`src/rtl/ddr_tx_scheduler_if.sv`:
```
// ddr_tx_scheduler_if: requester handshakes and DDR lane outputs of the scheduler
interface ddr_tx_scheduler_if #(
  parameter int WIDTH = 8
);
  logic             req0_valid;
  logic [WIDTH-1:0] req0_data;
  logic             req0_ready;
  logic             req1_valid;
  logic [WIDTH-1:0] req1_data;
  logic             req1_ready;
  logic             d_rise;
  logic             d_fall;
  logic             frame_active;
  logic             grant_id;
  logic             frame_done;
  modport master (
    output req0_valid, req0_data, req1_valid, req1_data,
    input  req0_ready, req1_ready, d_rise, d_fall, frame_active, grant_id, frame_done
  );
  modport slave (
    input  req0_valid, req0_data, req1_valid, req1_data,
    output req0_ready, req1_ready, d_rise, d_fall, frame_active, grant_id, frame_done
  );
endinterface

```
`src/rtl/ddr_tx_scheduler.sv`:
```
// ddr_tx_scheduler: round-robin share of one DDR lane, words sent MSB-first as bit pairs
module ddr_tx_scheduler #(
  parameter int WIDTH = 8,
  parameter int GAP   = 1
) (
  input logic               clk,
  input logic               areset,
  ddr_tx_scheduler_if.slave bus
);
  localparam int KW = $clog2(WIDTH);
  typedef enum logic [1:0] {S_IDLE, S_SHIFT, S_GAP} state_t;
  state_t           state, nxt;
  logic [WIDTH-1:0] sr, word;
  logic [KW-1:0]    k;
  logic [3:0]       gcnt;
  logic             last_grant, win, hs, last;
  // state register
  always_ff @(posedge clk or posedge areset)
    if (areset) state <= S_IDLE;
    else state <= nxt;
  // arbitration, readies and next state
  always_comb begin
    win = (bus.req0_valid && bus.req1_valid) ? ~last_grant : bus.req1_valid;
    hs = (state == S_IDLE) && (bus.req0_valid || bus.req1_valid);
    bus.req0_ready = (state == S_IDLE) && bus.req0_valid && !win;
    bus.req1_ready = (state == S_IDLE) && bus.req1_valid && win;
    word = win ? bus.req1_data : bus.req0_data;
    last = k == KW'(WIDTH/2 - 1);
    nxt = state;
    case (state)
      S_IDLE:  nxt = hs ? S_SHIFT : S_IDLE;
      S_SHIFT: nxt = last ? ((GAP > 0) ? S_GAP : S_IDLE) : S_SHIFT;
      default: nxt = (gcnt == 4'(GAP - 1)) ? S_IDLE : S_GAP;
    endcase
  end
  // the first pair is registered at the accepting edge so it shows one cycle later
  always_ff @(posedge clk or posedge areset)
    if (areset) begin
      sr <= '0;
      k <= '0;
      gcnt <= '0;
      bus.d_rise <= 1'b0;
      bus.d_fall <= 1'b0;
      bus.frame_active <= 1'b0;
      bus.frame_done <= 1'b0;
      bus.grant_id <= 1'b0;
      last_grant <= 1'b1;
    end else begin
      if (hs) begin
        sr <= word << 2;
        k <= '0;
        bus.d_rise <= word[WIDTH-1];
        bus.d_fall <= word[WIDTH-2];
        bus.frame_active <= 1'b1;
        bus.frame_done <= WIDTH == 2;
        bus.grant_id <= win;
        last_grant <= win;
      end else if (state == S_SHIFT && !last) begin
        sr <= sr << 2;
        k <= k + 1'b1;
        bus.d_rise <= sr[WIDTH-1];
        bus.d_fall <= sr[WIDTH-2];
        bus.frame_done <= (k + 1'b1) == KW'(WIDTH/2 - 1);
      end else begin
        bus.d_rise <= 1'b0;
        bus.d_fall <= 1'b0;
        bus.frame_active <= 1'b0;
        bus.frame_done <= 1'b0;
      end
      gcnt <= (state == S_GAP) ? gcnt + 1'b1 : 4'd0;
    end
endmodule

```
`src/flat_wrapper.sv`:
```
// flat-port wrapper written by rule: the top's interface ports become plain ports
module ddr_tx_scheduler_flat 
#(
  parameter int WIDTH = 8,
  parameter int GAP   = 1
)
  (clk, areset, bus_req0_valid, bus_req0_data, bus_req1_valid, bus_req1_data, bus_req0_ready, bus_req1_ready, bus_d_rise, bus_d_fall, bus_frame_active, bus_grant_id, bus_frame_done);
  ddr_tx_scheduler_if #(.WIDTH(WIDTH)) bus_i ();
  input logic clk;
  input logic areset;
  input wire logic [$bits(bus_i.req0_valid)-1:0] bus_req0_valid;
  input wire logic [$bits(bus_i.req0_data)-1:0] bus_req0_data;
  input wire logic [$bits(bus_i.req1_valid)-1:0] bus_req1_valid;
  input wire logic [$bits(bus_i.req1_data)-1:0] bus_req1_data;
  output wire logic [$bits(bus_i.req0_ready)-1:0] bus_req0_ready;
  output wire logic [$bits(bus_i.req1_ready)-1:0] bus_req1_ready;
  output wire logic [$bits(bus_i.d_rise)-1:0] bus_d_rise;
  output wire logic [$bits(bus_i.d_fall)-1:0] bus_d_fall;
  output wire logic [$bits(bus_i.frame_active)-1:0] bus_frame_active;
  output wire logic [$bits(bus_i.grant_id)-1:0] bus_grant_id;
  output wire logic [$bits(bus_i.frame_done)-1:0] bus_frame_done;
  assign bus_i.req0_valid = bus_req0_valid;
  assign bus_i.req0_data = bus_req0_data;
  assign bus_i.req1_valid = bus_req1_valid;
  assign bus_i.req1_data = bus_req1_data;
  assign bus_req0_ready = bus_i.req0_ready;
  assign bus_req1_ready = bus_i.req1_ready;
  assign bus_d_rise = bus_i.d_rise;
  assign bus_d_fall = bus_i.d_fall;
  assign bus_frame_active = bus_i.frame_active;
  assign bus_grant_id = bus_i.grant_id;
  assign bus_frame_done = bus_i.frame_done;
  ddr_tx_scheduler #(.WIDTH(WIDTH), .GAP(GAP)) u_core (.clk(clk), .areset(areset), .bus(bus_i));
endmodule
```
`config.mk`:
```
export PLATFORM = ihp-sg13g2
export DESIGN_NAME = ddr_tx_scheduler_flat
export DESIGN_NICKNAME = d
export VERILOG_FILES = /design/src/rtl/ddr_tx_scheduler_if.sv /design/src/rtl/ddr_tx_scheduler.sv /design/src/flat_wrapper.sv
export SDC_FILE = /design/constraint.sdc
export NUM_CORES = 1
export LEC_CHECK = 0
export BUFFER_PORTS_ARGS = -buffer_cell sg13g2_buf_1
export CAP_MARGIN = 10
export CORE_UTILIZATION = 30
export CTS_CLUSTER_SIZE = 7
export DETAILED_ROUTE_END_ITERATION = 10
export PLACE_DENSITY = 0.53
export SLEW_MARGIN = 20
export SYNTH_ARGS = -nofsm -noshare
export SYNTH_HDL_FRONTEND = slang
export SYNTH_SLANG_ARGS = --single-unit
```
`constraint.sdc`:
```
create_clock -name clk -period 1.1 [get_ports clk]
set_clock_uncertainty 0.05 [all_clocks]
set_input_delay 0.22 -clock clk [delete_from_list [all_inputs] [get_ports clk]]
set_output_delay 0.22 -clock clk [all_outputs]
set_load 0.005 [all_outputs]
```
==> impl_metrics.toml, run 1 <==
[outcome]
status = "finished, final reports clean"

[power]
irDropWorstVdd_mv = 5.65
power_frac_seq_pct = 56.9
p_clk_share_pct = 13.1
power_switching_share_pct = 25.5
p_leak_nw = 208
p_per_area_mw_per_mm2 = 1270
intPower_mw = 2.01
combinationalPowerShare_pct = 30.0
power_switching_uw = 688

[cells_and_area]
layout-drive-gt1-share_pct = 14.3
regArea_mm2 = 0.00103
n_antenna_cell = 0
mostFrequentLayoutCell = "buf_1"
areaGrowthSynthToFinish_pct = 26.5
fin_cells = 140
fill_cells = 355
layout_common_cells = "39 x buf_1, 18 x dfrbpq_1, 13 x o21ai_1"
multi_input_area_um2 = 572
nNetsFinal = 159

[worst_setup_path]
critPathArrivalTime_ps = 790
crit_path_max_incr_delay_ps = 200
crit_path_frequent_cell = "buf_8"
reg2reg_from = "u_core.state[1]"
cp-end-kind = "primary output"
crit_type = "register to primary output"
cp_top_family = "simple AND/OR/NAND/NOR gates"
cp_cell_sequence = "nor2_2 -> and3_2 -> buf_8 -> buf_8"
crit_path_start_kind = "register"
startpoint = "u_core.state[1]"
critical_path_buf_inv_count = 2
cp_max_fo = 6
cp.required_ps = 830
cp_slowest_cell = "dfrbpq_2"

[global_routing]
grt_pass1_vias = 875
antenna_found_initial = 0
grt-ovfl-total = 0
use_metal4_pct = 0
grt_pass1_wl_um = 5280
busiest_layer = "Metal2"
use_metal2_pct = 10.2
grt.total_usage_pct = 4.04
grtUsagemetal3_pct = 6.45
grt_max_degree = 9

[timing]
min_period_ps = 1060
setup_tns_ps = 0
layout_setup_ws_ps = 38.5
fmax_mhz = 942
drv_slew = 0
finalHoldViolations = 0
relSlewSlack_pct = 90.7
worst_pin_slew_ps = 234
finalCritPeriodShare_pct = 96.5
drv_fanout = 0
rsz0062_at_grt = "yes"
setup_viol = 0

[logic_synthesis]
syn_area_mm2 = 0.00169
yosys_warnings = 1
synth-simple-area-share_pct = 14.5
synth-compound-area-share_pct = 16.8
yosysSeqAreaShare_pct = 61.0
synthCells = 91
synth-xor-area-share_pct = 2.58
yosysUniqueCellTypes = 25
synth_fp_nets = 111
synth_mux_area_share_pct = 0
synth_comb_area_leader = "compound AO/OA/AOI/OAI gates"
syn_area_per_cell_um2 = 18.5
synth-seq-cells = 21

[placement]
routabilityCongestion = 0.561
dp_hpwl_um = 2540
dpl.cell_count = 121
post-place-ws_ps = 113
io_buffer_count = 26

[drt]
num_vias = 792
drt.antenna.violating_nets = 0
first_iter_violations = 34
wl_per_cell_um = 23.6
via_per_inst = 5.66
drc = 0
routed_wl_um = 3300
firstDrtPassIters = 4

[cts]
cts_buffers = 5
path_clk_slew_ps = 50
ctsHoldBuffers = 0
cts_root_buffer = "buf_4"
htree_levels = 2
cts_buffer_depth = 2
clk_latency_ps = 190
cts.sinks = 21
tritoncts = "built"

[die]
coreArea_mm2 = 0.00534
tap_cells = 0
placementRows = 19
die_y_um = 110
start_util_pct = 31.5
ios = 27
dieArea_mm2 = 0.0121
die_w_um = 110

[flow_run]
drv_cap = 0

[hold_path]
hold_start = "bus_req1_data[1]"
hp-class = "input pin to register"
what timing repair did:
action / 4_1_cts / 5_1_grt
setup endpoints to repair: 2 / 2
gates resized for setup: 2 / 4
hold endpoints to repair: 0 / 0
setup buffers: 2 / 9
pin swaps: 2 / 3
cell type report:
type | instances | share of cell area, %
Sequential cell | 21 | 48.5
Inverter | 10 | 2.81
Clock buffer | 5 | 3.40
Timing Repair Buffer | 44 | 17.7
Clock inverter | 3 | 0.766
Multi-Input combinational cell | 57 | 26.8
Yosys cell counts, drive strengths merged:
cell type / count / share of area, %
buf: 3 / 1.5
and2: 2 / 1.2
a21oi: 1 / 0.54
a22oi: 12 / 7.7
nor2: 7 / 3.2
nand3: 2 / 1.1
o21ai: 13 / 7.0
nor4: 1 / 0.65
nor3: 1 / 0.54
xnor2: 1 / 0.86
and3: 3 / 2.3
nand2: 4 / 1.9
inv: 10 / 3.6
nand2b: 4 / 2.2
xor2: 2 / 1.7
dfrbpq: 21 / 61
nor2b: 1 / 0.75
a21o: 2 / 1.5
nand3b: 1 / 0.75
state kept, by name, summed over array words and instances, names as in the netlist:
signal	count
u_core.sr	6
u_core.bus.frame_active	1
u_core.bus.frame_done	1
u_core.state	2
u_core.bus.d_rise	1
u_core.bus.d_fall	1
u_core.k	3
u_core.bus.grant_id	1
u_core.last_grant	1
u_core.gcnt	4
power by group through the flow:
stage	clock (mW)	sequential, mW	combinational [mW]
after floorplan	0	1.53	0.471
after global placement	0	1.55	0.696
after detailed placement	0	1.56	0.704
after CTS	0.363	1.55	0.719
after global routing	0.396	1.56	0.913
final	0.353	1.54	0.811
metal layers:
layer	up-vias	wire (µm)
Metal1	427	-
Metal2	363	1760
Metal3	2	1540
Metal4	0	3
Metal5	-	0
kinds of logic after synthesis:
family / after synthesis
XOR/XNOR: 3
flip-flops: 21
AO/OA/AOI/OAI: 28
AND/OR/NAND/NOR: 26
buffers and inverters: 13
worst paths after layout:
path                            cells past startpoint  slack (ps)                   to
worst max-delay path                                4          40       bus_req0_ready
worst min-delay path                                3         170         u_core.sr[3]
worst max register to register                      7         140         u_core.sr[2]
worst min register to register                      1         240          u_core.k[2]
max in group asynchronous                           3         480  u_core.bus.grant_id
min in group asynchronous                           2         220    u_core.bus.d_fall
per-stage QoR:
stage               hold WS, ps  total power [mW]  util [%]  cell area (µm²)
floorplan                   217              2.00         -             1690
global placement            231              2.24      36.2             1930
detailed placement          231              2.26      36.2             1930
CTS                         168              2.63      38.2             2040
global route                172              2.87      39.9             2130
finish                      175              2.70      39.9             2130
tightest hold or removal path, delay by kind of cell:
family	cells	cell delay, ps
AO/OA/AOI/OAI	2	110
buffers and inverters	1	50
Power figures use the tool's default switching activity.
==> inputs of run 2 (changes only) <==
CORE_ASPECT_RATIO = 0.9   (was default)
CORE_MARGIN = 25   (was default)
RECOVER_POWER = 25   (was default)
==> run 2 against run 1 <==
  * Critical path depth fell by 1
  * First-iteration DRC count fell by 26%
  * Sequential power barely moved
  * Worst hold slack got worse by 4.6 ps
  * Register-to-register slack got worse by 30 ps
  * Worst setup slack improved by 15 ps
  * Sequential share of layout area rose by 3.2 points
  * Combinational power fell by 17%
  * Clock power rose by 2%
  * Largest power group unchanged
  * Die area rose by 29%
==> impl_metrics.toml, run 2 (synthesis gave the netlist of run 1 again) <==
[outcome]
status = "finished, final reports clean"

[drt]
num_vias = 767
firstDrtPassIters = 4
drt.antenna.violating_nets = 0
drc = 0
routed_wl_um = 3410
via_per_inst = 5.95
wl_per_cell_um = 26.4
first_iter_violations = 25

[power]
irDropWorstVdd_mv = 12.9
p_leak_nw = 214
p_per_area_mw_per_mm2 = 1290

[worst_setup_path]
crit_path_start_kind = "register"
crit_path_max_incr_delay_ps = 210
critical_path_buf_inv_count = 1
crit_cells = 3
reg2reg_depth = 4
cp_top_family = "simple AND/OR/NAND/NOR gates"
cp_max_fo = 6
cp-end-kind = "primary output"
cp_slowest_cell = "dfrbpq_2"
cp_cell_sequence = "nor2_2 -> and3_2 -> buf_1"
crit_type = "register to primary output"
critPathArrivalTime_ps = 780
cp.required_ps = 830

[hold_path]
hp-class = "input pin to register"
whs_path_depth = 3

[timing]
finalCritPeriodShare_pct = 95.1
finalHoldViolations = 0
setup_viol = 0
drv_fanout = 0
fmax_mhz = 956
setup_tns_ps = 0
drv_slew = 0
layout_setup_ws_ps = 53.4
rsz0062_at_grt = "no"
relSlewSlack_pct = 90.9
worst_pin_slew_ps = 228
min_period_ps = 1050

[global_routing]
grt.total_usage_pct = 3.30
grt_pass1_wl_um = 5300
grt_pass1_vias = 842
antenna_found_initial = 0
grt-ovfl-total = 0
grt_max_degree = 9

[placement]
routabilityCongestion = 0.504
post-place-ws_ps = 74.5
io_buffer_count = 26
dp_hpwl_um = 2630

[cells_and_area]
nNetsFinal = 148
largest-register = "u_core.sr"
fill_cells = 352
layout_common_cells = "32 x buf_1, 20 x dfrbpq_1, 13 x o21ai_1"
largest_reg_flops = 6
n_antenna_cell = 0
multi_input_area_um2 = 572
areaGrowthSynthToFinish_pct = 18.2
layout-drive-gt1-share_pct = 10.9
regArea_mm2 = 0.00103
largestRegisters = "u_core.sr: 6 flops, u_core.gcnt: 4 flops, u_core.k: 3 flops"
mostFrequentLayoutCell = "buf_1"

[cts]
tritoncts = "built"
ctsHoldBuffers = 0
path_clk_slew_ps = 50
cts_root_buffer = "buf_4"
cts.sinks = 21
cts_buffer_depth = 2
clk_latency_ps = 190
htree_levels = 2
cts_buffers = 5

[die]
tap_cells = 0
dieArea_mm2 = 0.0156
coreArea_mm2 = 0.00532
die_w_um = 129
ios = 27
placementRows = 18
die_y_um = 121
start_util_pct = 31.7

[flow_run]
drv_cap = 0
[run 2: changes by cell type in the layout (fill, tap and decap cells not counted), sizes merged]
cell  previous run  this run
buf             49        38
[run 2: where the power goes]
group          internal, mW  switching (mW)
clock network         0.176           0.183
registers              1.44           0.102
logic                 0.288           0.388
total                  1.90           0.673
[run 2: worst register-to-register path, stage delays in order (launching register included)]
cell      delay [ps]
dfrbpq_1         220
nor2b_2          160
nand2_2          160
and2_2           170
a22oi_1          100
[run 2: routing by layer]
layer | part of all wire [%] | GRT usage, % | wire length (µm) | vias to the layer above
Metal1 | - | - | - | 405
Metal2 | 50 | 7.72 | 1710 | 351
Metal3 | 48 | 5.71 | 1650 | 11
Metal4 | 1.4 | 0 | 49 | 0
Metal5 | 0 | 0 | 0 | -
[run 2: path summary, 6_finish.rpt]
check                           slack, ps        startpoint             endpoint
worst max-delay path                   50   u_core.state[1]       bus_req0_ready
worst min-delay path                  170  bus_req1_data[1]         u_core.sr[3]
worst max register to register        110   u_core.state[0]         u_core.sr[7]
worst min register to register        250       u_core.k[2]          u_core.k[2]
max in group asynchronous             410            areset  u_core.bus.grant_id
min in group asynchronous             290            areset       u_core.gcnt[2]
[run 2: through the flow]
step	hold WS [ps]	utilization (%)	instances	power, mW	instance area (µm²)
after floorplan	217	-	91	2.00	1690
after global placement	235	35.6	120	2.20	1900
after detailed placement	235	35.6	120	2.22	1900
after CTS	164	37.5	129	2.60	1990
after global routing	166	37.4	129	2.76	1990
final	170	37.4	129	2.57	1990
[run 2: cell type report]
type / count / share of cell area, %
Sequential cell: 21 / 51.7
Multi-Input combinational cell: 57 / 28.7
Timing Repair Buffer: 33 / 12.1
Clock buffer: 5 / 3.64
Inverter: 10 / 3.01
Clock inverter: 3 / 0.820
[run 2: timing repair]
item / 4_1_cts / 5_1_grt
gates resized for setup: 1 / 1
pin swaps: 1 / 0
endpoints found under the setup margin: 2 / 1
setup buffers: 1 / 0
==> inputs of run 3 (changes only) <==
PLACE_DENSITY = 0.55   (was 0.53)
clock period = 0.9 ns   (was 1.1 ns; I/O delays follow)
==> run 3 against run 2 <==
  * The flow now finishes with violations (negative setup slack)
  * Wire length grew 1.4%
  * Via count grew 4.4%
  * Non-clock buffer count grew 18
  * Die area is the same
  * First-iteration DRC count grew 48%
  * Combinational power grew 57%
  * Design area grew 8.7%
  * Critical path type unchanged
  * Sequential power grew 20%
  * Count of clock-buffer cells in the layout is the same
  * Worst hold slack lost 36 ps
  * Highest routed layer is now Metal3
  * Utilization grew 3.2 points
==> impl_metrics.toml, run 3 (synthesis gave the netlist of run 1 again) <==
[outcome]
status = "complete, but fails checks"
violations = "negative setup slack"

[cells_and_area]
n_antenna_cell = 0
layout-drive-gt1-share_pct = 14.3
areaGrowthSynthToFinish_pct = 28.4
fin_cells = 147
mostFrequentLayoutCell = "buf_1"
largestRegisters = "u_core.sr: 6 flops, u_core.gcnt: 4 flops, u_core.k: 3 flops"
largest-register = "u_core.sr"
largest_reg_flops = 6
final_util_pct = 40.7
layout_common_cells = "44 x buf_1, 19 x dfrbpq_1, 13 x o21ai_1"
nNetsFinal = 166

[worst_setup_path]
cp_cell_sequence = "nor2_2 -> and3_2 -> buf_2 -> buf_2"
r2r-end = "u_core.sr[4]"
reg2reg_from = "u_core.state[1]"
cp_slowest_cell = "dfrbpq_2"
cp.required_ps = 670
cp-end-kind = "primary output"
r2r_slack_ps = -20
crit_type = "register to primary output"
cp_max_fo = 3
crit_path_max_incr_delay_ps = 190
critPathArrivalTime_ps = 760
crit_path_start_kind = "register"
crit_path_frequent_cell = "buf_2"
reg2reg_depth = 6

[die]
tap_cells = 0
dieArea_mm2 = 0.0156
placementRows = 18
die_w_um = 129
die_y_um = 121
coreArea_mm2 = 0.00532
start_util_pct = 31.7
ios = 27

[placement]
io_buffer_count = 26
dp_hpwl_um = 2700
routabilityCongestion = 0.504
dpl.cell_count = 130

[hold_path]
whs_path_depth = 3
hold_path_end = "u_core.sr[2]"
hp-class = "input pin to register"
hold_start = "bus_req1_data[0]"

[drt]
wl_metal3_um = 1650
wl_metal2_um = 1800
num_vias = 801
drt.antenna.violating_nets = 0
wl_per_cell_um = 23.5
wl_metal4_um = 0
firstDrtPassIters = 3
drc = 0
via_per_inst = 5.45
first_iter_violations = 37
routed_wl_um = 3460

[global_routing]
use_metal4_pct = 0
grtUsagemetal3_pct = 5.71
antenna_found_initial = 0
grt.total_usage_pct = 3.36
grt_pass1_wl_um = 5460
use_metal2_pct = 7.96
busiest_layer = "Metal2"
grt_max_degree = 9
grt-ovfl-total = 0
grt_pass1_vias = 911

[timing]
layout_setup_ws_ps = -92.2
setup_viol = 6
finalCritPeriodShare_pct = 110
min_period_ps = 992
rsz0062_at_grt = "yes"
worst_pin_slew_ps = 169
relSlewSlack_pct = 93.2
fmax_mhz = 1010
drv_fanout = 0
drv_slew = 0
finalHoldViolations = 0

[cts]
htree_levels = 2
cts_root_buffer = "buf_4"
cts.sinks = 21
ctsHoldBuffers = 0
cts_buffers = 5
tritoncts = "built"
clk_latency_ps = 190
cts_buffer_depth = 2
path_clk_slew_ps = 40

[power]
irDropWorstVdd_mv = 8.97
p_per_area_mw_per_mm2 = 1540
p_leak_nw = 204

[flow_run]
drv_cap = 0
## run 3: critical path: cells and delay by family (launching register included)
kind / cells / cell delay [ps]
buffers and inverters: 2 / 150
flip-flops: 1 / 190
AND/OR/NAND/NOR: 2 / 240
## run 3: how the worst max path moves through the flow
| stage | end | depth (start not counted) | slack (ps) | startpoint |
|---|---|---|---|---|
| 2_1_floorplan | u_core.sr[4] | 5 | 60 | u_core.state[1] |
| 3_3_place_gp | u_core.k[2] | 4 | 2 | bus_req0_valid |
| 3_5_place_dp | u_core.k[0] | 5 | -20 | bus_req0_valid |
| 4_1_cts | bus_req1_ready | 4 | -90 | u_core.last_grant |
| 5_1_grt | bus_req1_ready | 4 | -160 | u_core.state[1] |
| 6_report | bus_req1_ready | 4 | -90 | u_core.state[1] |
## run 3: layout make-up
type,instances,area [µm²]
Sequential cell,21,1030
Timing Repair Buffer,51,412
Clock inverter,3,16.3
Clock buffer,5,72.6
Inverter,10,59.9
Fill cell,352,3160
Multi-Input combinational cell,57,572
## run 3: repair_timing
item / CTS / global route
cloned: 0 / 0
pin swaps: 4 / 8
endpoints found under the setup margin: 3 / 17
setup buffers: 8 / 5
gates resized for setup: 4 / 4
## run 3: per-layer routing
metal / up-vias / part of all wire (%)
Metal1: 442 / -
Metal2: 359 / 52
Metal3: 0 / 48
Metal4: 0 / 0
Metal5: - / 0
## run 3: per-stage QoR
step	cell area [µm²]	setup WS, ps	TNS, ps	power (mW)	hold WS (ps)
2_1_floorplan	1690	62.2	0	2.44	217
3_3_place_gp	2000	1.69	0	2.79	234
3_5_place_dp	2000	-19.8	-19.8	2.82	233
4_1_cts	2150	-93.7	-243	3.31	130
5_1_grt	2160	-159	-988	3.57	124
6_report	2160	-92.2	-193	3.34	135
## run 3: power by group
group | total (mW) | internal (mW) | switching, mW
Combinational | 1.06 | 0.512 | 0.551
Clock | 0.425 | 0.215 | 0.211
Sequential | 1.85 | 1.76 | 0.0916
Total | 3.34 | 2.49 | 0.854
